### config.mk
export PLATFORM = ihp-sg13g2
export DESIGN_NAME = fpu_dispatch_ctrl
export DESIGN_NICKNAME = d
export VERILOG_FILES = /design/src/rtl/fpu_ctrl_pkg.sv /design/src/rtl/fpu_timeout_counter.sv /design/src/rtl/fpu_dispatch_ctrl.sv
export SDC_FILE = /design/constraint.sdc
export NUM_CORES = 1
export LEC_CHECK = 0
export ABC_AREA = 1
export BUFFER_PORTS_ARGS = -buffer_cell sg13g2_buf_4
export CAP_MARGIN = 20
export CORE_ASPECT_RATIO = 0.8
export CORE_UTILIZATION = 40
export CTS_BUF_LIST = sg13g2_buf_8
export DETAILED_ROUTE_END_ITERATION = 8
export PLACE_DENSITY = 0.66
export SETUP_SLACK_MARGIN = 0.4
export SLEW_MARGIN = 40
export SYNTH_ARGS = -nofsm -noshare
export SYNTH_HDL_FRONTEND = slang
export SYNTH_SLANG_ARGS = --single-unit
### constraint.sdc
create_clock -name clk -period 2.75 [get_ports clk]
set_input_delay 0.55 -clock clk [delete_from_list [all_inputs] [get_ports clk]]
set_output_delay 0.55 -clock clk [all_outputs]
set_load 0.1 [all_outputs]
### src/rtl/fpu_ctrl_pkg.sv
// fpu_ctrl_pkg
// Shared types and defaults for the FPU dispatch controller.
//   fpu_state_t            : controller FSM states
//   fpu_unit_t             : which execution unit an instruction targets
//   DEFAULT_TIMEOUT_CYCLES : default hang-detection limit (WAIT cycles)
//   DEFAULT_XLEN           : default result width
package fpu_ctrl_pkg;

    typedef enum logic [1:0] {
        IDLE  = 2'd0,
        ISSUE = 2'd1,
        WAIT  = 2'd2,
        DONE  = 2'd3
    } fpu_state_t;

    typedef enum logic {
        FAST = 1'b0,
        SLOW = 1'b1
    } fpu_unit_t;

    localparam int DEFAULT_TIMEOUT_CYCLES = 64;
    localparam int DEFAULT_XLEN           = 32;

endpackage

### src/rtl/fpu_timeout_counter.sv
// fpu_timeout_counter
// Saturating up-counter used to bound how long the controller waits on a unit.
// Ports:
//   clk, rst : clock, asynchronous active-high reset
//   clr      : synchronous clear (wins over en)
//   en       : count this cycle
//   tc       : terminal count; high on the enabled cycle whose increment
//              reaches LIMIT (or once already saturated), so the caller sees
//              exactly LIMIT enabled cycles before tc acts
module fpu_timeout_counter #(
    parameter int LIMIT = 64
) (
    input  logic clk,
    input  logic rst,
    input  logic clr,
    input  logic en,
    output logic tc
);

    localparam int W = $clog2(LIMIT + 1);
    localparam logic [W-1:0] LIMIT_V = W'(LIMIT);
    localparam logic [W-1:0] LAST_V  = W'(LIMIT - 1);

    logic [W-1:0] count_q;

    always_ff @(posedge clk or posedge rst) begin
        if (rst) begin
            count_q <= '0;
        end else if (clr) begin
            count_q <= '0;
        end else if (en && (count_q != LIMIT_V)) begin
            count_q <= count_q + W'(1);
        end
    end

    assign tc = en && (count_q >= LAST_V);

endmodule

### src/rtl/fpu_dispatch_ctrl.sv
// fpu_dispatch_ctrl
// Issues one start pulse per FPU instruction in the execution stage, stalls
// the pipeline until the selected unit answers (or is declared hung), and
// holds the captured result until the execution stage advances.
// Optional build macro: FPU_PERF_CNT_EN adds saturating performance counters
// (fast_issue_cnt, slow_issue_cnt, fpu_stall_cycles) as extra output ports.
// Ports:
//   clk, rst                          : clock, asynchronous active-high reset
//   fast_dispatch_e, slow_dispatch_e  : FPU instruction present in exec (level)
//   cache_stall                       : memory stall, blocks issue / holds DONE
//   pipe_stall_e                      : exec held by a non-FPU stall source
//   fast_fpu_valid, slow_fpu_valid    : unit result valid
//   fast_fpu_result, slow_fpu_result  : unit results
//   fast_fpu_en_pulse, slow_fpu_en_pulse : registered one-cycle unit starts
//   fpu_stall                         : stall request to hazard logic
//   fpu_result_e, fpu_result_valid_e  : captured result and its valid
//   busy                              : controller not idle
//   timeout_err, dual_dispatch_err    : sticky error flags
//
// state | meaning
// IDLE  | no operation in flight; waits for a dispatch without cache stall
// ISSUE | start pulse to the selected unit is high this cycle
// WAIT  | waiting for the selected unit's valid, bounded by timeout
// DONE  | result presented to exec; held until exec advances
module fpu_dispatch_ctrl
    import fpu_ctrl_pkg::*;
#(
    parameter int TIMEOUT_CYCLES = DEFAULT_TIMEOUT_CYCLES,
    parameter int XLEN           = DEFAULT_XLEN
) (
    input  logic            clk,
    input  logic            rst,
    input  logic            fast_dispatch_e,
    input  logic            slow_dispatch_e,
    input  logic            cache_stall,
    input  logic            pipe_stall_e,
    input  logic            fast_fpu_valid,
    input  logic            slow_fpu_valid,
    input  logic [XLEN-1:0] fast_fpu_result,
    input  logic [XLEN-1:0] slow_fpu_result,
    output logic            fast_fpu_en_pulse,
    output logic            slow_fpu_en_pulse,
    output logic            fpu_stall,
    output logic [XLEN-1:0] fpu_result_e,
    output logic            fpu_result_valid_e,
    output logic            busy,
    output logic            timeout_err,
    output logic            dual_dispatch_err
`ifdef FPU_PERF_CNT_EN
    ,
    output logic [31:0]     fast_issue_cnt,
    output logic [31:0]     slow_issue_cnt,
    output logic [31:0]     fpu_stall_cycles
`endif
);

    fpu_state_t      state_q, state_d;
    fpu_unit_t       unit_q, unit_d;
    logic            flushed_q, flushed_d;
    logic [XLEN-1:0] result_q, result_d;
    logic            result_load;
    logic            fast_pulse_q, slow_pulse_q;
    logic            timeout_q, timeout_set;
    logic            dual_q, dual_set;
    logic            dispatch_any;
    logic            sel_valid;
    logic [XLEN-1:0] sel_result;
    logic            discard;
    logic            cnt_clr, cnt_en, cnt_tc;

    assign dispatch_any = fast_dispatch_e | slow_dispatch_e;
    assign sel_valid    = (unit_q == FAST) ? fast_fpu_valid  : slow_fpu_valid;
    assign sel_result   = (unit_q == FAST) ? fast_fpu_result : slow_fpu_result;
    // Dispatch dropping mid-operation means the instruction was flushed; the
    // unit still has to finish, but its answer must not reach exec.
    assign discard      = flushed_q | ~dispatch_any;

    assign cnt_clr = (state_q == IDLE);
    assign cnt_en  = (state_q == WAIT);

    fpu_timeout_counter #(
        .LIMIT (TIMEOUT_CYCLES)
    ) u_timeout (
        .clk (clk),
        .rst (rst),
        .clr (cnt_clr),
        .en  (cnt_en),
        .tc  (cnt_tc)
    );

    always_ff @(posedge clk or posedge rst) begin
        if (rst) begin
            state_q      <= IDLE;
            unit_q       <= FAST;
            flushed_q    <= 1'b0;
            result_q     <= '0;
            fast_pulse_q <= 1'b0;
            slow_pulse_q <= 1'b0;
            timeout_q    <= 1'b0;
            dual_q       <= 1'b0;
        end else begin
            state_q      <= state_d;
            unit_q       <= unit_d;
            flushed_q    <= flushed_d;
            if (result_load) begin
                result_q <= result_d;
            end
            // ISSUE is only entered from IDLE, so this is one pulse per issue.
            fast_pulse_q <= (state_d == ISSUE) && (unit_d == FAST);
            slow_pulse_q <= (state_d == ISSUE) && (unit_d == SLOW);
            timeout_q    <= timeout_q | timeout_set;
            dual_q       <= dual_q | dual_set;
        end
    end

    always_comb begin
        state_d     = state_q;
        unit_d      = unit_q;
        flushed_d   = flushed_q;
        result_load = 1'b0;
        result_d    = '0;
        timeout_set = 1'b0;
        dual_set    = 1'b0;
        case (state_q)
            IDLE: begin
                flushed_d = 1'b0;
                if (dispatch_any && !cache_stall) begin
                    unit_d   = fast_dispatch_e ? FAST : SLOW;
                    dual_set = fast_dispatch_e & slow_dispatch_e;
                    state_d  = ISSUE;
                end
            end
            ISSUE, WAIT: begin
                flushed_d = discard;
                // A real answer wins over a timeout landing on the same cycle.
                if (sel_valid) begin
                    result_load = ~discard;
                    result_d    = sel_result;
                    state_d     = discard ? IDLE : DONE;
                end else if ((state_q == WAIT) && cnt_tc) begin
                    timeout_set = 1'b1;
                    result_load = ~discard;
                    result_d    = '0;
                    state_d     = discard ? IDLE : DONE;
                end else begin
                    state_d = WAIT;
                end
            end
            DONE: begin
                if (!pipe_stall_e && !cache_stall) begin
                    state_d = IDLE;
                end
            end
            default: state_d = IDLE;
        endcase
    end

    assign fast_fpu_en_pulse  = fast_pulse_q;
    assign slow_fpu_en_pulse  = slow_pulse_q;
    assign fpu_stall          = dispatch_any && (state_q != DONE);
    assign fpu_result_e       = result_q;
    assign fpu_result_valid_e = (state_q == DONE);
    assign busy               = (state_q != IDLE);
    assign timeout_err        = timeout_q;
    assign dual_dispatch_err  = dual_q;

`ifdef FPU_PERF_CNT_EN
    logic [31:0] fast_cnt_q, slow_cnt_q, stall_cnt_q;

    always_ff @(posedge clk or posedge rst) begin
        if (rst) begin
            fast_cnt_q  <= '0;
            slow_cnt_q  <= '0;
            stall_cnt_q <= '0;
        end else begin
            if (fast_pulse_q && (fast_cnt_q != '1)) begin
                fast_cnt_q <= fast_cnt_q + 32'd1;
            end
            if (slow_pulse_q && (slow_cnt_q != '1)) begin
                slow_cnt_q <= slow_cnt_q + 32'd1;
            end
            if (fpu_stall && (stall_cnt_q != '1)) begin
                stall_cnt_q <= stall_cnt_q + 32'd1;
            end
        end
    end

    assign fast_issue_cnt   = fast_cnt_q;
    assign slow_issue_cnt   = slow_cnt_q;
    assign fpu_stall_cycles = stall_cnt_q;
`endif

endmodule

### ihp-sg13g2_excerpts/config.mk
# Some lines of ihp-sg13g2/config.mk
# A value set with ?= is a default, which the design's own settings replace.
export DONT_USE_CELLS += \
sg13g2_lgcp_1 \
sg13g2_sighold \
sg13g2_slgcp_1 \
sg13g2_dfrbp_2
export IO_PLACER_V ?= Metal2
export IO_PLACER_H ?= Metal3
export CORE_MARGIN ?= 17.5
export PLACE_DENSITY ?= 0.65
export MIN_ROUTING_LAYER    ?= Metal2
export MAX_ROUTING_LAYER    ?= Metal5
### ihp-sg13g2_excerpts/tech.lef
# Some lines of ihp-sg13g2/lef/sg13g2_tech.lef
LAYER Metal2
  TYPE ROUTING ;
  DIRECTION VERTICAL ;
  PITCH 0.48 ;
  WIDTH 0.20 ;
END Metal2
LAYER Metal3
  TYPE ROUTING ;
  DIRECTION HORIZONTAL ;
  PITCH 0.42 ;
  WIDTH 0.20 ;
END Metal3
LAYER Metal4
  TYPE ROUTING ;
  DIRECTION VERTICAL ;
  PITCH 0.48 ;
  WIDTH 0.20 ;
END Metal4
LAYER Metal5
  TYPE ROUTING ;
  DIRECTION HORIZONTAL ;
  PITCH 0.42 ;
  WIDTH 0.20 ;
END Metal5
# Some lines of ihp-sg13g2/lef/sg13g2_stdcell.lef
SITE CoreSite
  CLASS CORE ;
  SIZE 0.48 BY 3.78 ;
END CoreSite
### ihp-sg13g2_excerpts/setRC.tcl
# Some lines of ihp-sg13g2/setRC.tcl
# kohm/um and pF/um, for estimates until the routed wires are extracted.
set_layer_rc -layer Metal2 -resistance 2.53519E-03 -capacitance 1.69121E-04
set_layer_rc -layer Metal3 -resistance 1.54329E-03 -capacitance 1.82832E-04
set_layer_rc -layer Metal4 -resistance 6.31424E-04 -capacitance 1.66454E-04
set_layer_rc -layer Metal5 -resistance 6.84051E-04 -capacitance 8.57431E-05
set_wire_rc -signal -resistance 2.07259E-03 -capacitance 1.73072E-04
set_wire_rc -clock -resistance 2.48603E-03 -capacitance 1.44812E-04
### ihp-sg13g2_excerpts/cells.lib
/* Excerpt of the cell library that the flow read, with its values unchanged. It holds, for a
   selection of cell families, the type with the most instances after synthesis of run 1. It also
   covers part of the worst setup path after synthesis of run 1. Some of that path's arcs have their
   delay table, in full. The other tables are samples, cut to their first index points. Other cells,
   attributes and tables are omitted. */
/* ihp-sg13g2/lib/sg13g2_stdcell_typ_1p20V_25C.lib */
library (sg13g2_stdcell_typ_1p20V_25C) {
  delay_model : table_lookup;
  capacitive_load_unit (1,pf);
  leakage_power_unit : "1pW";
  time_unit : "1ns";
  voltage_unit : "1V";
  nom_temperature : 25;
  nom_voltage : 1.2;
  operating_conditions (sg13g2_stdcell_typ_1p20V_25C) {
    process : 1;
    temperature : 25;
    voltage : 1.2;
  }
  lu_table_template (TIMING_DELAY_7x7ds1) {
    variable_1 : input_net_transition;
    variable_2 : total_output_net_capacitance;
  }
  power_lut_template (passive_POWER_7x1ds1) {
    variable_1 : input_transition_time;
  }
  cell (sg13g2_dfrbpq_1) {
    area : 48.9888;
    cell_leakage_power : 510.516;
    pin (Q) {
      direction : "output";
      function : "IQ";
      max_capacitance : 0.3;
    }
    pin (CLK) {
      direction : "input";
      capacitance : 0.00276968;
      internal_power () {
        rise_power (passive_POWER_7x1ds1) {
          index_1 ("0.0186, 0.0966");
          values ( \
            "0.0110468, 0.0106605" \
          );
        }
      }
    }
    pin (D) {
      direction : "input";
      capacitance : 0.00141962;
    }
    pin (RESET_B) {
      direction : "input";
      capacitance : 0.00508666;
    }
    ff (IQ,IQN) {
      clear : "RESET_B'";
      clocked_on : "CLK";
      next_state : "D";
    }
  }
  cell (sg13g2_inv_1) {
    area : 5.4432;
    cell_leakage_power : 63.0032;
    pin (Y) {
      direction : "output";
      function : "!(A)";
      max_capacitance : 0.3;
      timing () {
        related_pin : "A";
        timing_sense : negative_unate;
        timing_type : combinational;
        cell_fall (TIMING_DELAY_7x7ds1) {
          index_1 ("0.0186, 0.0966, 0.174, 0.3294, 0.6408, 1.263, 2.5074");
          index_2 ("0.001, 0.0234, 0.039, 0.0648, 0.108, 0.18, 0.3");
          values ( \
            "0.0198838, 0.0721482, 0.106608, 0.163526, 0.258838, 0.417664, 0.68239", \
            "0.0396842, 0.11785, 0.155482, 0.21366, 0.309006, 0.467732, 0.732414", \
            "0.0504068, 0.151895, 0.196172, 0.259858, 0.357974, 0.517016, 0.781368", \
            "0.0639681, 0.20284, 0.259958, 0.33725, 0.447722, 0.613551, 0.87889", \
            "0.0825663, 0.278092, 0.355484, 0.457674, 0.59548, 0.788178, 1.07181", \
            "0.10692, 0.382434, 0.493138, 0.633677, 0.820791, 1.06594, 1.40599", \
            "0.138582, 0.518518, 0.678865, 0.883179, 1.1421, 1.4823, 1.92415" \
          );
        }
      }
    }
    pin (A) {
      direction : "input";
      capacitance : 0.00286745;
    }
  }
  cell (sg13g2_nand2_1) {
    area : 7.2576;
    pin (Y) {
      direction : "output";
      function : "!(A*B)";
      max_capacitance : 0.3;
      timing () {
        related_pin : "B";
        timing_sense : negative_unate;
        timing_type : combinational;
        cell_rise (TIMING_DELAY_7x7ds1) {
          index_1 ("0.0186, 0.0966, 0.174, 0.3294, 0.6408, 1.263, 2.5074");
          index_2 ("0.001, 0.0234, 0.039, 0.0648, 0.108, 0.18, 0.3");
          values ( \
            "0.0264791, 0.090237, 0.133536, 0.204924, 0.324401, 0.523744, 0.855106", \
            "0.0522366, 0.133473, 0.178013, 0.249646, 0.36911, 0.568743, 0.899858", \
            "0.0659379, 0.1681, 0.217453, 0.29175, 0.411651, 0.610547, 0.942475", \
            "0.0840519, 0.222351, 0.284003, 0.369849, 0.497313, 0.699015, 1.03054", \
            "0.106256, 0.301444, 0.384298, 0.495999, 0.649235, 0.869541, 1.20945", \
            "0.131124, 0.403961, 0.522651, 0.673976, 0.877915, 1.15026, 1.53505", \
            "0.154918, 0.530652, 0.699457, 0.919187, 1.20134, 1.57142, 2.06205" \
          );
        }
      }
    }
    pin (A) {
      direction : "input";
      capacitance : 0.00288593;
    }
    pin (B) {
      direction : "input";
      capacitance : 0.00297812;
    }
  }
  cell (sg13g2_nand3_1) {
    area : 9.072;
    cell_leakage_power : 87.1848;
    pin (Y) {
      direction : "output";
      function : "!(A*B*C)";
      max_capacitance : 0.3;
    }
    pin (A) {
      direction : "input";
      capacitance : 0.00287977;
    }
    pin (B) {
      direction : "input";
      capacitance : 0.00300949;
    }
    pin (C) {
      direction : "input";
      capacitance : 0.00297917;
    }
  }
  cell (sg13g2_nor2_1) {
    area : 7.2576;
    cell_leakage_power : 82.9235;
    pin (Y) {
      direction : "output";
      function : "!(A+B)";
      max_capacitance : 0.3;
      timing () {
        related_pin : "B";
        timing_sense : negative_unate;
        timing_type : combinational;
        cell_rise (TIMING_DELAY_7x7ds1) {
          index_1 ("0.0186, 0.0966, 0.174, 0.3294, 0.6408, 1.263, 2.5074");
          index_2 ("0.001, 0.0234, 0.039, 0.0648, 0.108, 0.18, 0.3");
          values ( \
            "0.0354437, 0.167884, 0.257977, 0.406183, 0.654438, 1.06774, 1.75696", \
            "0.0583183, 0.203188, 0.293381, 0.442158, 0.690831, 1.10461, 1.79402", \
            "0.0706742, 0.236449, 0.327929, 0.476635, 0.725244, 1.14, 1.82824", \
            "0.0875366, 0.294866, 0.395804, 0.54924, 0.798443, 1.21217, 1.90141", \
            "0.110238, 0.382659, 0.507416, 0.682432, 0.944948, 1.36212, 2.05097", \
            "0.139966, 0.503209, 0.664244, 0.885028, 1.19355, 1.64636, 2.34522", \
            "0.178398, 0.659607, 0.878351, 1.16965, 1.5666, 2.11326, 2.89652" \
          );
        }
      }
    }
    pin (A) {
      direction : "input";
      capacitance : 0.00304068;
    }
    pin (B) {
      direction : "input";
      capacitance : 0.00291906;
    }
  }
  cell (sg13g2_o21ai_1) {
    area : 9.072;
    cell_leakage_power : 126.64;
    pin (Y) {
      direction : "output";
      function : "!((A1+A2)*B1)";
      max_capacitance : 0.3;
    }
    pin (A1) {
      direction : "input";
      capacitance : 0.00337155;
    }
    pin (A2) {
      direction : "input";
      capacitance : 0.0033406;
    }
    pin (B1) {
      direction : "input";
      capacitance : 0.00320963;
    }
  }
}
[Word level (Yosys, flattened, before mapping)]
Cells that the tools add are included.
Storage, ports and cells
  ROM bits: 0
  bits in latches: 0
  flip-flop bits (word level): 47
  input port bits: 72
  memories kept: 0
  bits in writable memories: 0
  output and inout bits: 39
  logic and storage cells: 64
Cells by class
  shift operators: 0
  multipliers: 0
  mux-type cells: 24
  equal/unequal tests: 6
  reduce and logical (&&, ||, !) cells: 15
  divide/modulo/power cells: 0
  $add $sub $neg: 1
  bitwise gates (word level): 8
  $lt $le $gt $ge: 1
Operators by type and width (number)
  32-bit two-way mux: 3
  7-bit two-way mux: 2
  1-bit two-way mux: 12
  2-bit two-way mux: 5
  1-bit logical AND: 8
  7-bit by 1-bit adder with 7-bit output, second input constant: 1
  7-bit by 6-bit greater-or-equal comparator with 1-bit output, second input constant: 1
  7-bit != test, second input constant: 1
  2-bit one-hot mux with 3 select lines: 1
  2-bit nonzero test: 3
  2-bit by 1-bit == test with 1-bit output, second input constant: 2
  2-bit == test, second input constant: 2
  1-bit bitwise OR: 4
  1-bit NOT: 3
  1-bit logical NOT: 2
  2-bit logical NOT: 1
  2-bit != test, second input constant: 1
  1-bit one-hot mux with 2 select lines: 1
  2-bit OR reduction: 1
  1-bit bitwise AND: 1

[Depth between registers and ports, before layout]
Gate-level depths: netlist of run 1.
  word-level depth: 9
  depth in mapped cells: 9
  gate-level depth less buffers: 7

[Modules after synthesis]
From an unflattened synthesis of run 1, not the netlist that was laid out.
Second synthesis, totals
  cells, all modules: 385
  area, all modules: 5162.0 sq um
By module, submodules not included
  fpu_dispatch_ctrl: sequential area each 1959.6 sq um, area an instance 4416.2 sq um, cells an instance 330, instances 1
  fpu_timeout_counter: sequential area each 342.9 sq um, area an instance 745.7 sq um, cells an instance 55, instances 1

[Least setup slack after synthesis of run 1]
OpenSTA, ideal clock, no wires.
  path type: register to output
  start point: register state_q[0]
  end point: output port fpu_stall
  required time: 2.200 ns
  buffers on the path: 0
  cell stages (with the launch flop): 4
  setup slack: 0.918 ns
  data arrival time: 1.282 ns
  path through: dfrbpq_1 -> nand2_1 -> inv_1 -> nor2_1
On the way
  longest elaborated chain between the ends: 2
Ends and longest elaborated chain
  from (decl): line fpu_dispatch_ctrl.sv:57  | fpu_state_t state_q, state_d;
  from (signal assigned): line fpu_dispatch_ctrl.sv:102  | state_q <= state_d;
  2-bit != test: line fpu_dispatch_ctrl.sv:160  | assign fpu_stall = dispatch_any && (state_q != DONE);
  1-bit logical AND: line fpu_dispatch_ctrl.sv:160
  to (decl): line fpu_dispatch_ctrl.sv:43  | output logic fpu_stall,
No other way between the ends.

[Worst setup path in the final report of run 1]
  start point: input port slow_fpu_valid
  end point: register result_q[18] (netlist: fpu_result_e[18])
On the way
  longest elaborated chain between the ends: 3
  elaborated cells between the ends (all ways): 5
  those cells by class: mux (5)
Ends and longest elaborated chain
  from (decl): line fpu_dispatch_ctrl.sv:38  | input logic slow_fpu_valid,
  1-bit two-way mux (*): line fpu_dispatch_ctrl.sv:72  | assign sel_valid = (unit_q == FAST) ? fast_fpu_valid : slow_fpu_valid;
  32-bit two-way mux / 1-bit two-way mux (equally long branches): line fpu_dispatch_ctrl.sv:136  | if (sel_valid) begin
  32-bit two-way mux / 1-bit two-way mux (equally long branches): line fpu_dispatch_ctrl.sv:124  | case (state_q)
  to (signal assigned): line fpu_dispatch_ctrl.sv:106  | result_q <= result_d;
  to (decl): line fpu_dispatch_ctrl.sv:60  | logic [XLEN-1:0] result_q, result_d;
Mark *: on every way between the ends. The rest lies on a longest branch, timed or not.
A chain may end at the register's enable or synchronous reset.

[Cells and area after synthesis of run 1, for the excerpt's cell types]
Cells by type
  dfrbpq_1: number 47, area of all instances 2302.5 sq um
  nand3_1: number 41, area of all instances 372.0 sq um
  o21ai_1: number 36, area of all instances 326.6 sq um
  nand2_1: number 15, area of all instances 108.9 sq um
  inv_1: number 15, area of all instances 81.6 sq um
  nor2_1: number 8, area of all instances 58.1 sq um
  other types (18): number 143, area of all instances 1727.3 sq um
  all cells: number 305, area of all instances 4976.9 sq um

[Slew, load and delay along the worst setup path after synthesis of run 1]
OpenSTA, ideal clock, no wires.
Start of the path
  path type: register to output
  clock arrival at the launching flip-flop: 0.0000 ns
Arc by arc
  dfrbpq_1: timing arc CLK to Q, edges rise to fall, slew at the input 0.0000 ns, fanout 6, load capacitance 0.0223 pF, arc delay 0.1974 ns
  nand2_1: timing arc B to Y, edges fall to rise, slew at the input 0.0756 ns, fanout 2, load capacitance 0.0060 pF, arc delay 0.0624 ns
  inv_1: timing arc A to Y, edges rise to fall, slew at the input 0.0484 ns, fanout 3, load capacitance 0.1060 pF, arc delay 0.2735 ns
  nor2_1: timing arc B to Y, edges fall to rise, slew at the input 0.3225 ns, fanout 1, load capacitance 0.1000 pF, arc delay 0.7490 ns
At the end point
  data arrival time: 1.2824 ns
  required time: 2.2000 ns
  setup slack: 0.9176 ns

==> results of run 1 <==
-- area by class of cell --
cell class              count  area, um^2
fillers                   668        5521
clock inverters             1       5.443
flip-flops and latches     47        2302
inverters                  16       99.79
multi-input cells         225        2263
repair buffers            140        1814
clock buffers               9       212.3
-- cells by family after synthesis --
group / after synthesis / synth area share
AO/OA/AOI/OAI: 43 / 0.07984
XOR/XNOR: 2 / 0.005833
buffers and inverters: 33 / 0.08276
flip-flops: 47 / 0.4626
AND/OR/NAND/NOR: 180 / 0.3689
-- per-layer routing --
layer	wire, um	global-route usage	share of wire
Metal5	0	0	0
Metal4	60	0	0.0055
Metal3	5223	0.1178	0.48
Metal2	5623	0.1729	0.52
-- power breakdown --
part           switching (W)  internal [W]  total (W)
sequential          0.000125       0.00133    0.00145
combinational        0.00137      0.000683    0.00206
clock               0.000168      0.000241   0.000409
-- synthesized netlist by cell type, types with 2 or more instances --
cell      number
buf_8          3
nor3_1         3
nor2b_1        2
dfrbpq_1      47
nor2_1         8
inv_1         15
a21o_1         2
buf_2          2
buf_16         3
nand2b_2      30
nand2_1       15
nand3_1       41
buf_1          6
nor2_2         5
o21ai_1       36
a21oi_1        5
nand2b_1      39
buf_4          3
xnor2_1        2
nand2_2       34
-- flip-flops by register name, indices dropped and copies added (netlist names) --
name and count:
fast_fpu_en_pulse 1, fpu_result_e 32, slow_fpu_en_pulse 1, state_q 2
timeout_err 1, unit_q 1, dual_dispatch_err 1, flushed_q 1
u_timeout.count_q 7
-- critical path: cells and delay by family --
kind	cells	cell delay (ns)
buffers and inverters	4	0.59
and+or+nand+nor	5	0.44
AOI/OAI and AO/OA	1	0.12
-- layout by cell type, fill, tap and decap left out, drive strengths merged --
cell type    n
nor4         1
nand2b      69
a21oi        5
nor2        13
nor3         4
inv         17
o21ai       36
nor2b        2
xnor2        2
nand3       41
a21o         2
dfrbpq      47
nand4        1
buf        149
nand2       49
-- path summary, 6_finish.rpt --
| check | end | slack, ns | cells past startpoint |
|---|---|---|---|
| max | fpu_result_e[18]$_DFFE_PP0P_ | 1.11 | 10 |
| min | timeout_err$_DFF_PP0_ | 0.28 | 1 |
| max reg2reg | fpu_result_e[5]$_DFFE_PP0P_ | 1.22 | 9 |
| min reg2reg | timeout_err$_DFF_PP0_ | 0.28 | 1 |
| max in group asynchronous | fpu_result_e[6]$_DFFE_PP0P_ | 1.49 | 4 |
| min in group asynchronous | fpu_result_e[14]$_DFFE_PP0P_ | 0.71 | 2 |
-- stage by stage --
step / util / instances / hold WS [ns] / power (W) / area [um^2]
after CTS: 0.5481 / 438 / 0.2864 / 0.003956 / 6697
after detailed placement: 0.5303 / 428 / 0.2783 / 0.003544 / 6479
after global routing: 0.5481 / 438 / 0.3075 / 0.004117 / 6697
after floorplan: - / 305 / 0.2723 / 0.003090 / 4977
after global placement: 0.5303 / 428 / 0.2787 / 0.003512 / 6479
final: 0.5481 / 438 / 0.2808 / 0.003919 / 6697
==> metrics.txt, run 1 <==
# TYPE chip_impl_metric gauge
chip_impl_info{name="outcome",value="finished, final reports clean"} 1
chip_impl_metric{name="hold_buffers",unit=""} 0
chip_impl_info{name="holdCritStartpoint",value="timeout_err$_DFF_PP0_"} 1
chip_impl_metric{name="postSynthNetCount",unit=""} 377
chip_impl_metric{name="wire_length_of_the_first_global_routing_pass",unit="mm"} 16.83
chip_impl_metric{name="setup_viols_final",unit=""} 0
chip_impl_metric{name="core.rowCount",unit=""} 26
chip_impl_metric{name="drtAntennaViolNets",unit=""} 0
chip_impl_info{name="critPathKind",value="in -> reg"} 1
chip_impl_metric{name="static_leak",unit="nW"} 400.0
chip_impl_metric{name="max-slew-margin-rel",unit=""} 0.9025
chip_impl_metric{name="ratio_of_cells_with_drive_above_1_in_the_final_layout",unit=""} 0.4338
chip_impl_info{name="slowest_stage",value="buf_1"} 1
chip_impl_metric{name="place_hpwl",unit="mm"} 9.176
chip_impl_metric{name="antenna_found_initial",unit=""} 0
chip_impl_metric{name="insertion_delay",unit="ns"} 0.18
chip_impl_metric{name="die_h",unit="um"} 134.8
chip_impl_metric{name="htree_levels",unit=""} 3
chip_impl_metric{name="synthesis.instances",unit=""} 305
chip_impl_metric{name="detailroute.via_count",unit=""} 2289
chip_impl_metric{name="synth_area",unit="um^2"} 4977
chip_impl_info{name="rsz_0062_raised_after_global_routing",value="no"} 1
chip_impl_metric{name="initial_utilization",unit=""} 0.4073
chip_impl_metric{name="hold_viol",unit=""} 0
chip_impl_metric{name="cts_resized",unit=""} 0
chip_impl_metric{name="synth_cell_types",unit=""} 24
chip_impl_metric{name="cts-buffers-inserted",unit=""} 9
chip_impl_metric{name="fp.coreArea",unit="um^2"} 12220
chip_impl_metric{name="grt_start_max_net_pins",unit=""} 9
chip_impl_info{name="timing.critical_path.cells",value="buf_4 -> nand2b_1 -> o21ai_1 -> nor2_2 -> nand2_2 -> inv_8 -> buf_1 -> buf_1 -> nand2b_1 -> nand2_1"} 1
chip_impl_info{name="setup.worst_path.start",value="slow_fpu_valid"} 1
chip_impl_metric{name="tns",unit="ns"} 0
chip_impl_info{name="synth_top_area_cell",value="dfrbpq_1"} 1
chip_impl_metric{name="global_route_total_overflow",unit=""} 0
chip_impl_info{name="cts_tree",value="done"} 1
chip_impl_metric{name="power.density_cell_area",unit="nW/um^2"} 585.2
chip_impl_metric{name="layout_setup_ws",unit="ns"} 1.106
chip_impl_metric{name="max_slew.worst_pin.slew",unit="ns"} 0.2445
chip_impl_metric{name="antenna-diode-count",unit=""} 0
chip_impl_info{name="synth_flop_cell",value="dfrbpq_1"} 1
chip_impl_metric{name="max_slew_violation_count",unit=""} 0
chip_impl_metric{name="route.detailed.wl_per_inst",unit="um"} 24.90
chip_impl_metric{name="drv_cap",unit=""} 0
chip_impl_metric{name="critical_path.max_stage_delay",unit="ns"} 0.26
chip_impl_metric{name="path_max_fanout",unit=""} 8
chip_impl_metric{name="grtUsageTotal",unit=""} 0.07080
chip_impl_metric{name="post_cts.repair.setup_buffers",unit=""} 0
chip_impl_metric{name="grt_pass1_vias",unit=""} 2514
chip_impl_metric{name="portBuffers",unit=""} 110
chip_impl_metric{name="req_time_crit_path",unit="ns"} 2.81
chip_impl_metric{name="detail_route.wirelength",unit="mm"} 10.91
chip_impl_metric{name="post_drt_via_cell_ratio",unit=""} 5.226
chip_impl_metric{name="max_freq",unit="GHz"} 0.6082
chip_impl_metric{name="yosysWarningCount",unit=""} 1
chip_impl_metric{name="cts_sinks",unit=""} 47
chip_impl_metric{name="detailedRoute.firstPassIterationCount",unit=""} 4
chip_impl_info{name="worstReg2RegStart",value="unit_q$_DFF_PP0_"} 1
chip_impl_metric{name="preCtsSetupSlack",unit="ns"} 0.9112
chip_impl_metric{name="netlist.area_leader.share",unit=""} 0.4626
chip_impl_metric{name="vdd_ir_drop_max",unit="uV"} 11430
chip_impl_metric{name="overall_die_area",unit="um^2"} 21520
chip_impl_metric{name="finalNetCount",unit=""} 511
chip_impl_metric{name="io_pins",unit=""} 111
chip_impl_metric{name="worst_setup_hold_path_clk_slew",unit="ns"} 0.03
chip_impl_metric{name="floorplan.tapcells",unit=""} 0
chip_impl_metric{name="seq_area_frac_synth",unit=""} 0.4626
chip_impl_metric{name="postSynthRegisterBits",unit=""} 47
chip_impl_metric{name="gp_congestion",unit=""} 0.5621
chip_impl_info{name="netlist_top_cells_area",value="dfrbpq_1 (46%), nand2b_2 (8.7%), nand3_1 (7.5%)"} 1
chip_impl_info{name="timing.hold.worst.class",value="reg -> reg"} 1
chip_impl_metric{name="syn-mean-instance-area",unit="um^2"} 16.32
chip_impl_info{name="cp-start-kind",value="input port"} 1
chip_impl_metric{name="die_w",unit="um"} 159.7
chip_impl_metric{name="fanout_violations",unit=""} 0
chip_impl_metric{name="final_clock_period_utilization_by_the_worst_path",unit=""} 0.5979
chip_impl_metric{name="critPathArrivalTime",unit="ns"} 1.70
chip_impl_metric{name="post-route-drc-count",unit=""} 0
chip_impl_metric{name="area_delta_synth_final",unit="%"} 34.56
chip_impl_metric{name="initialDrtViolationCount",unit=""} 109
chip_impl_info{name="clock_tree_root_buffer_cell",value="buf_8"} 1
chip_impl_info{name="critical_path.endpoint_type",value="register"} 1
chip_impl_metric{name="period_needed",unit="ns"} 1.644
chip_impl_metric{name="clock-skew-final",unit="ns"} 0.002918
chip_impl_metric{name="clock_tree.buffer_depth",unit=""} 2
Power figures use the tool's default switching activity.
==> run 2, diff against run 1 <==
Settings changed: ABC_AREA 1 to 0, PLACE_DENSITY 0.66 to 0.67.
Clock period 2.75 ns to 1.7 ns, I/O delays scaled along.
==> run 2 against run 1 <==
Synthesized area is 5.8% lower. Register-to-register slack worse by 0.72 ns. Clock power is 59% higher. Critical path depth is 6 lower. Global-route usage is 0.26 points lower. Clock-buffer cell count stayed put. First-iteration DRC count is 19% lower. Sequential share of layout area is 1.2 points higher. Via count is 0.96% lower. Largest power group unchanged. Sequential power is 62% higher. Wire length is 2.7% lower. Hold slack better by 0.012 ns.
==> metrics.txt, run 2 <==
# TYPE chip_impl_metric gauge
chip_impl_metric{name="yosysWarningCount",unit=""} 1
chip_impl_metric{name="route.detailed.wl_per_inst",unit="um"} 26.08
chip_impl_metric{name="place_hpwl",unit="mm"} 8.788
chip_impl_metric{name="netSwitchingPower",unit="W"} 0.002554
chip_impl_metric{name="htree_levels",unit=""} 3
chip_impl_metric{name="floorplan.tapcells",unit=""} 0
chip_impl_metric{name="power.density_cell_area",unit="nW/um^2"} 946.4
chip_impl_metric{name="antenna_found_initial",unit=""} 0
chip_impl_metric{name="initial_utilization",unit=""} 0.4116
chip_impl_metric{name="vdd_ir_drop_max",unit="uV"} 37170
chip_impl_metric{name="clockPowerShare",unit=""} 0.106
chip_impl_metric{name="pwr-share-seq",unit=""} 0.383
chip_impl_metric{name="seq_area_frac_synth",unit=""} 0.4913
chip_impl_info{name="outcome",value="finished, final reports clean"} 1
chip_impl_metric{name="drt-metal2-wl",unit="mm"} 5.278
chip_impl_metric{name="period_needed",unit="ns"} 1.225
chip_impl_metric{name="detailedRoute.firstPassIterationCount",unit=""} 4
chip_impl_metric{name="post_drt_via_cell_ratio",unit=""} 5.570
chip_impl_metric{name="post-place-cells",unit=""} 393
chip_impl_metric{name="hold_buffers",unit=""} 0
chip_impl_info{name="clock_tree_root_buffer_cell",value="buf_8"} 1
chip_impl_info{name="post_synth_most_frequent_cells",value="nand2_1 (67), dfrbpq_1 (47), o21ai_1 (39)"} 1
chip_impl_metric{name="synthesis.instances",unit=""} 271
chip_impl_metric{name="cts-buffers-inserted",unit=""} 9
chip_impl_metric{name="ratio_of_cells_with_drive_above_1_in_the_final_layout",unit=""} 0.3440
chip_impl_metric{name="netlist.area_leader.share",unit=""} 0.4913
chip_impl_info{name="mostFrequentLayoutCells",value="buf_4 (110), nand2_1 (67), dfrbpq_1 (46)"} 1
chip_impl_metric{name="post-route-drc-count",unit=""} 0
chip_impl_info{name="critPathKind",value="reg -> out"} 1
chip_impl_metric{name="die_w",unit="um"} 156.0
chip_impl_info{name="timing.hold.worst.class",value="reg -> reg"} 1
chip_impl_metric{name="max_slew_violation_count",unit=""} 0
chip_impl_metric{name="gp_congestion",unit=""} 0.5170
chip_impl_metric{name="core.rowCount",unit=""} 25
chip_impl_metric{name="number_of_filler_cells_placed_in_the_layout",unit=""} 611
chip_impl_metric{name="fanout_violations",unit=""} 0
chip_impl_metric{name="finalNetCount",unit=""} 480
chip_impl_metric{name="max-slew-margin-rel",unit=""} 0.9088
chip_impl_metric{name="overall_die_area",unit="um^2"} 20570
chip_impl_metric{name="area_delta_synth_final",unit="%"} 38.17
chip_impl_metric{name="detailroute.via_count",unit=""} 2267
chip_impl_info{name="critical_path.endpoint_type",value="output port"} 1
chip_impl_metric{name="final_clock_period_utilization_by_the_worst_path",unit=""} 0.7208
chip_impl_metric{name="syn-mean-instance-area",unit="um^2"} 17.29
chip_impl_info{name="synth_most_common_cell",value="nand2_1"} 1
chip_impl_metric{name="postSynthRegisterBits",unit=""} 47
chip_impl_metric{name="worst_setup_hold_path_clk_slew",unit="ns"} 0.03
chip_impl_info{name="cts_tree",value="done"} 1
chip_impl_info{name="route.top_layer_used",value="Metal4"} 1
chip_impl_info{name="rsz_0062_raised_after_global_routing",value="no"} 1
chip_impl_metric{name="static_leak",unit="nW"} 360.5
chip_impl_info{name="synth_flop_cell",value="dfrbpq_1"} 1
chip_impl_metric{name="initialDrtViolationCount",unit=""} 88
chip_impl_metric{name="synth_area",unit="um^2"} 4687
chip_impl_metric{name="global_route_total_overflow",unit=""} 0
chip_impl_info{name="layout_commonest_cell",value="buf_4"} 1
chip_impl_metric{name="largest_reg_flops",unit=""} 32
chip_impl_metric{name="layout_setup_ws",unit="ns"} 0.4747
chip_impl_metric{name="detail_route.wirelength",unit="mm"} 10.61
chip_impl_metric{name="total_metal4_wirelength_after_detailed_routing",unit="um"} 67
chip_impl_metric{name="critPathArrivalTime",unit="ns"} 0.89
chip_impl_metric{name="path_max_fanout",unit=""} 7
chip_impl_metric{name="drtAntennaViolNets",unit=""} 0
chip_impl_metric{name="insertion_delay",unit="ns"} 0.17
chip_impl_metric{name="max_slew.worst_pin.slew",unit="ns"} 0.2287
chip_impl_metric{name="hold_depth",unit=""} 1
chip_impl_metric{name="clock_tree.buffer_depth",unit=""} 2
chip_impl_metric{name="synth_cell_types",unit=""} 29
chip_impl_metric{name="grt_start_max_net_pins",unit=""} 9
chip_impl_metric{name="postSynthNetCount",unit=""} 343
chip_impl_metric{name="drv_cap",unit=""} 0
chip_impl_metric{name="setup_viols_final",unit=""} 0
chip_impl_metric{name="comb_power_share",unit=""} 0.511
chip_impl_metric{name="stdcell_count",unit=""} 407
chip_impl_metric{name="worst_r2r_path_depth",unit=""} 6
chip_impl_metric{name="tns",unit="ns"} 0
chip_impl_metric{name="internal_power",unit="W"} 0.003574
chip_impl_info{name="cp-start-kind",value="register"} 1
chip_impl_metric{name="portBuffers",unit=""} 110
chip_impl_metric{name="dr_wl_metal3",unit="mm"} 5.268
chip_impl_metric{name="grtUsageTotal",unit=""} 0.06819
chip_impl_metric{name="switching_share",unit=""} 0.4168
chip_impl_metric{name="req_time_crit_path",unit="ns"} 1.36
chip_impl_metric{name="max_freq",unit="GHz"} 0.8161
chip_impl_metric{name="report.power.total",unit="W"} 0.006129
chip_impl_metric{name="grt_pass1_vias",unit=""} 2413
chip_impl_metric{name="fp.coreArea",unit="um^2"} 11390
chip_impl_info{name="netlist_top_cells_area",value="dfrbpq_1 (49%), mux2_1 (13%), nand2_1 (10%)"} 1
chip_impl_metric{name="antenna-diode-count",unit=""} 0
chip_impl_metric{name="cts_sinks",unit=""} 47
chip_impl_metric{name="die_h",unit="um"} 131.8
chip_impl_metric{name="clock-skew-final",unit="ns"} 0.002118
chip_impl_metric{name="wire_length_of_the_first_global_routing_pass",unit="mm"} 15.67
chip_impl_info{name="synth_top_area_cell",value="dfrbpq_1"} 1
chip_impl_metric{name="preCtsSetupSlack",unit="ns"} 0.2982
chip_impl_metric{name="hold_viol",unit=""} 0
chip_impl_metric{name="io_pins",unit=""} 111
run 2: cell types whose count changed after synthesis, sizes merged, moves of 8 or more:
| cell | previous run | this run |
|---|---|---|
| nand2b | 69 | 2 |
| nand3 | 41 | 4 |
| mux2 | 0 | 34 |
| nand2 | 49 | 67 |
| inv | 16 | 8 |
run 2: worst max-delay path, stage by stage (launching register included):
cell and delay (ns):
dfrbpq_1 0.23, buf_2 0.14, and2_2 0.15, nor2_2 0.05, buf_4 0.14
run 2: metrics by stage:
step           instance area [um^2]  hold slack (ns)    util
5_1_grt                        6476           0.3014  0.5688
3_3_place_gp                   6211           0.2850  0.5455
6_report                       6476           0.2926  0.5688
2_1_floorplan                  4694           0.3086       -
3_5_place_dp                   6211           0.2875  0.5455
4_1_cts                        6461           0.2954  0.5675
run 2: logic make-up (layout without fill, tap and decap cells):
group | Yosys count | in the layout | share of synthesized area
DFF | 47 | 47 | 0.4913
muxes | 34 | 34 | 0.1316
AOI/OAI and AO/OA | 56 | 56 | 0.1157
xor gates and xnor gates | 1 | 1 | 0.003097
buffers and inverters | 29 | 165 | 0.07898
and+or+nand+nor | 104 | 104 | 0.1793
run 2: final cells by class:
class / count / area, um^2 / area share
sequential: 47 / 2304 / 0.3558
clock buffer: 9 / 212.3 / 0.03278
inverter: 8 / 45.36 / 0.007005
multi-input combinational: 195 / 2021 / 0.3121
timing repair buffer: 147 / 1887 / 0.2914
clock inverter: 1 / 5.443 / 0.0008406
run 2: final timing paths:
path | from | to | slack [ns]
min reg2reg | dual_dispatch_err$_DFF_PP0_ | dual_dispatch_err$_DFF_PP0_ | 0.29
max in group asynchronous | rst | fpu_result_e[1]$_DFFE_PP0P_ | 0.79
max | state_q[0]$_DFF_PP0_ | fpu_stall | 0.47
min | dual_dispatch_err$_DFF_PP0_ | dual_dispatch_err$_DFF_PP0_ | 0.29
min in group asynchronous | rst | slow_fpu_en_pulse$_DFF_PP0_ | 0.41
max reg2reg | u_timeout.count_q[1]$_DFFE_PP0P_ | fpu_result_e[18]$_DFFE_PP0P_ | 0.50
run 2: repair_timing:
| action | 4_1_cts | 5_1_grt |
|---|---|---|
| setup endpoints to repair | 25 | 16 |
| setup buffers | 3 | 1 |
| gates resized for setup | 6 | 3 |
| gates cloned | 0 | 0 |
| pin swaps | 1 | 1 |
| hold endpoints to repair | 0 | 0 |
run 2: power by group through the flow:
stage | Sequential [W] | Combinational (W) | Clock [W]
final | 0.00235 | 0.00313 | 0.000651
after global routing | 0.00239 | 0.00330 | 0.000699
after floorplan | 0.00354 | 0.00121 | 0
after global placement | 0.00235 | 0.00311 | 0
after detailed placement | 0.00236 | 0.00312 | 0
after CTS | 0.00235 | 0.00315 | 0.000662
run 2: layer usage:
| layer | track usage | vias to the layer above |
|---|---|---|
| Metal2 | 0.1510 | 1014 |
| Metal1 | - | 1239 |
| Metal4 | 0 | 0 |
| Metal5 | 0 | - |
| Metal3 | 0.1239 | 14 |
==> run 3, diff against run 2 <==
Settings changed: PLACE_DENSITY 0.67 to 0.7.
Clock period 1.7 ns to 1 ns, I/O delays scaled along.
==> run 3 against run 2 <==
The flow now finishes with violations (negative setup slack). Worst setup slack got worse by 0.53 ns. Total power rose by 140%. Global-route usage increased by 1.9 points. Critical path depth increased by 3. Register-to-register slack got worse by 0.56 ns. Cell count is 21% higher. Critical endpoint is now u_timeout.count_q[6]$_DFFE_PP0P_. Largest cell class is now non-clock buffers. Largest power group unchanged.
==> metrics.txt, run 3 (same netlist as run 2, synthesis figures left out) <==
# TYPE chip_impl_metric gauge
chip_impl_metric{name="internal_power",unit="W"} 0.009369
chip_impl_metric{name="fin_area",unit="um^2"} 9250
chip_impl_metric{name="clockPowerShare",unit=""} 0.079
chip_impl_metric{name="max_slew_violation_count",unit=""} 0
chip_impl_metric{name="htree_levels",unit=""} 3
chip_impl_metric{name="floorplan.tapcells",unit=""} 0
chip_impl_metric{name="worst_setup_hold_path_clk_slew",unit="ns"} 0.03
chip_impl_info{name="outcome",value="complete, but fails checks"} 1
chip_impl_info{name="slowest_stage",value="dfrbpq_2"} 1
chip_impl_metric{name="setup_viols_final",unit=""} 7
chip_impl_metric{name="insertion_delay",unit="ns"} 0.17
chip_impl_metric{name="hold_viol",unit=""} 0
chip_impl_metric{name="worst-path-buf-inv",unit=""} 3
chip_impl_metric{name="core.rowCount",unit=""} 25
chip_impl_metric{name="die_h",unit="um"} 131.8
chip_impl_metric{name="fp.coreArea",unit="um^2"} 11390
chip_impl_info{name="reg2reg_to",value="u_timeout.count_q[6]$_DFFE_PP0P_"} 1
chip_impl_metric{name="antenna-diode-count",unit=""} 0
chip_impl_metric{name="detail_route.wirelength",unit="mm"} 14.35
chip_impl_metric{name="worst_r2r_path_depth",unit=""} 7
chip_impl_metric{name="path_max_fanout",unit=""} 3
chip_impl_info{name="critical_path.endpoint_type",value="register"} 1
chip_impl_metric{name="detailedRoute.firstPassIterationCount",unit=""} 4
chip_impl_metric{name="layout_setup_ws",unit="ns"} -0.05928
chip_impl_info{name="cts_tree",value="done"} 1
chip_impl_metric{name="max-slew-margin-rel",unit=""} 0.9067
chip_impl_metric{name="req_time_crit_path",unit="ns"} 1.06
chip_impl_metric{name="period_needed",unit="ns"} 1.059
chip_impl_metric{name="initialDrtViolationCount",unit=""} 196
chip_impl_info{name="timing.hold.worst.class",value="in -> async"} 1
chip_impl_metric{name="vdd_ir_drop_max",unit="uV"} 37250
chip_impl_info{name="timing.critical_path.cells",value="buf_1 -> buf_2 -> nand4_1 -> buf_2 -> o21ai_1 -> a21oi_2 -> a21o_1"} 1
chip_impl_metric{name="post_dp_cell_area",unit="um^2"} 6604
chip_impl_metric{name="switching_share",unit=""} 0.3642
chip_impl_metric{name="final_clock_period_utilization_by_the_worst_path",unit=""} 1.059
chip_impl_info{name="critPathKind",value="reg -> reg"} 1
chip_impl_info{name="path_common_cell",value="buf_2"} 1
chip_impl_metric{name="post_drt_via_cell_ratio",unit=""} 5.662
chip_impl_metric{name="fanout_violations",unit=""} 0
chip_impl_metric{name="max_freq",unit="GHz"} 0.9440
chip_impl_metric{name="detailroute.via_count",unit=""} 2780
chip_impl_metric{name="drv_cap",unit=""} 0
chip_impl_metric{name="comb_power_share",unit=""} 0.623
chip_impl_metric{name="grt_start_max_net_pins",unit=""} 9
chip_impl_metric{name="place_hpwl",unit="mm"} 9.014
chip_impl_metric{name="grtUsageTotal",unit=""} 0.08705
chip_impl_metric{name="initial_utilization",unit=""} 0.4116
chip_impl_metric{name="io_pins",unit=""} 111
chip_impl_info{name="violations",value="negative setup slack"} 1
chip_impl_metric{name="post-route-drc-count",unit=""} 0
chip_impl_metric{name="finalNetCount",unit=""} 561
chip_impl_metric{name="global_route_total_overflow",unit=""} 0
chip_impl_info{name="rsz_0062_raised_after_global_routing",value="yes"} 1
chip_impl_metric{name="critPathArrivalTime",unit="ns"} 1.12
chip_impl_metric{name="area_delta_synth_final",unit="%"} 97.37
chip_impl_metric{name="die_w",unit="um"} 156.0
chip_impl_metric{name="route.detailed.wl_per_inst",unit="um"} 29.23
chip_impl_metric{name="wire_length_of_the_first_global_routing_pass",unit="mm"} 20.02
chip_impl_info{name="clock_tree_root_buffer_cell",value="buf_8"} 1
chip_impl_info{name="mostFrequentLayoutCells",value="buf_4 (75), buf_1 (65), buf_16 (45)"} 1
chip_impl_metric{name="grt_pass1_vias",unit=""} 2871
chip_impl_metric{name="reg2reg_slack",unit="ns"} -0.06
chip_impl_metric{name="static_leak",unit="nW"} 282.2
chip_impl_metric{name="clock_tree.buffer_depth",unit=""} 2
chip_impl_info{name="path_delay_family",value="compound AO/OA/AOI/OAI gates"} 1
chip_impl_metric{name="drtAntennaViolNets",unit=""} 0
chip_impl_metric{name="cts_sinks",unit=""} 47
chip_impl_metric{name="tns",unit="ns"} -0.09627
chip_impl_metric{name="antenna_found_initial",unit=""} 0
chip_impl_metric{name="pwr-share-seq",unit=""} 0.299
chip_impl_metric{name="portBuffers",unit=""} 110
chip_impl_metric{name="clock-skew-final",unit="ns"} 0.005145
chip_impl_metric{name="largest_reg_flops",unit=""} 32
chip_impl_metric{name="number_of_filler_cells_placed_in_the_layout",unit=""} 340
chip_impl_metric{name="critical_path.max_stage_delay",unit="ns"} 0.20
chip_impl_info{name="cp-start-kind",value="register"} 1
chip_impl_metric{name="gp_congestion",unit=""} 0.5519
chip_impl_info{name="worstReg2RegStart",value="u_timeout.count_q[3]$_DFFE_PP0P_"} 1
chip_impl_metric{name="power.density_cell_area",unit="nW/um^2"} 1593
chip_impl_metric{name="cts-buffers-inserted",unit=""} 9
chip_impl_metric{name="hold_buffers",unit=""} 0
chip_impl_metric{name="ratio_of_cells_with_drive_above_1_in_the_final_layout",unit=""} 0.5418
chip_impl_metric{name="max_slew.worst_pin.slew",unit="ns"} 0.2338
chip_impl_info{name="layout_commonest_cell",value="buf_4"} 1
chip_impl_metric{name="overall_die_area",unit="um^2"} 20570
chip_impl_metric{name="netSwitchingPower",unit="W"} 0.005367
run 3: how the worst max path moves through the flow:
stage | startpoint | end | slack (ns) | cells past startpoint
floorplan | state_q[1]$_DFF_PP0_ | fpu_stall | 0.01 | 4
global placement | fast_dispatch_e | fpu_result_e[21]$_DFFE_PP0P_ | -0.02 | 7
detailed placement | fast_dispatch_e | fpu_result_e[26]$_DFFE_PP0P_ | -0.04 | 7
CTS | unit_q$_DFF_PP0_ | fpu_result_e[6]$_DFFE_PP0P_ | 0.02 | 6
global route | u_timeout.count_q[3]$_DFFE_PP0P_ | u_timeout.count_q[6]$_DFFE_PP0P_ | -0.13 | 7
finish | u_timeout.count_q[3]$_DFFE_PP0P_ | u_timeout.count_q[6]$_DFFE_PP0P_ | -0.06 | 7
run 3: power groups by stage:
| stage | Combinational (W) | Clock, W | Sequential (W) |
|---|---|---|---|
| floorplan | 0.00224 | 0 | 0.00618 |
| global placement | 0.00560 | 0 | 0.00410 |
| detailed placement | 0.00567 | 0 | 0.00411 |
| CTS | 0.00845 | 0.00117 | 0.00434 |
| global route | 0.00952 | 0.00125 | 0.00445 |
| finish | 0.00917 | 0.00116 | 0.00440 |
run 3: worst register-to-register path: cells and delay by family, from the launching register on:
family,cells,stage delay [ns]
compound gates,3,0.34
buf+inv,3,0.27
flops,1,0.20
simple gates,1,0.14
run 3: timing repair:
action                                  4_1_cts  5_1_grt
cloned                                        0        0
endpoints found under the setup margin       86       86
pin swaps                                    14       19
resized for setup                           148       39
setup buffers                                48       20
run 3: area by class of cell:
type | instances | area, um^2 | area share
repair buffers | 228 | 4384 | 0.4739
inverters | 8 | 61.69 | 0.006669
flip-flops and latches | 47 | 2380 | 0.2574
clock inverters | 4 | 21.77 | 0.002354
multi-input cells | 195 | 2190 | 0.2368
clock buffers | 9 | 212.3 | 0.02295
run 3: stage by stage:
step	power, W	setup slack (ns)	hold WS [ns]	std cells	util
2_1_floorplan	0.008415	0.01454	0.2558	271	-
3_3_place_gp	0.009709	-0.02036	0.2825	410	0.5801
3_5_place_dp	0.009782	-0.03604	0.2853	410	0.5801
4_1_cts	0.01396	0.01743	0.2300	471	0.7665
5_1_grt	0.01523	-0.1269	0.2266	491	0.8124
6_report	0.01474	-0.05928	0.2406	491	0.8124
run 3: per-layer routing:
| metal | wire (um) | track usage |
|---|---|---|
| Metal5 | 36 | 0 |
| Metal3 | 6338 | 0.1417 |
| Metal4 | 435 | 0.001099 |
| Metal2 | 7544 | 0.2128 |
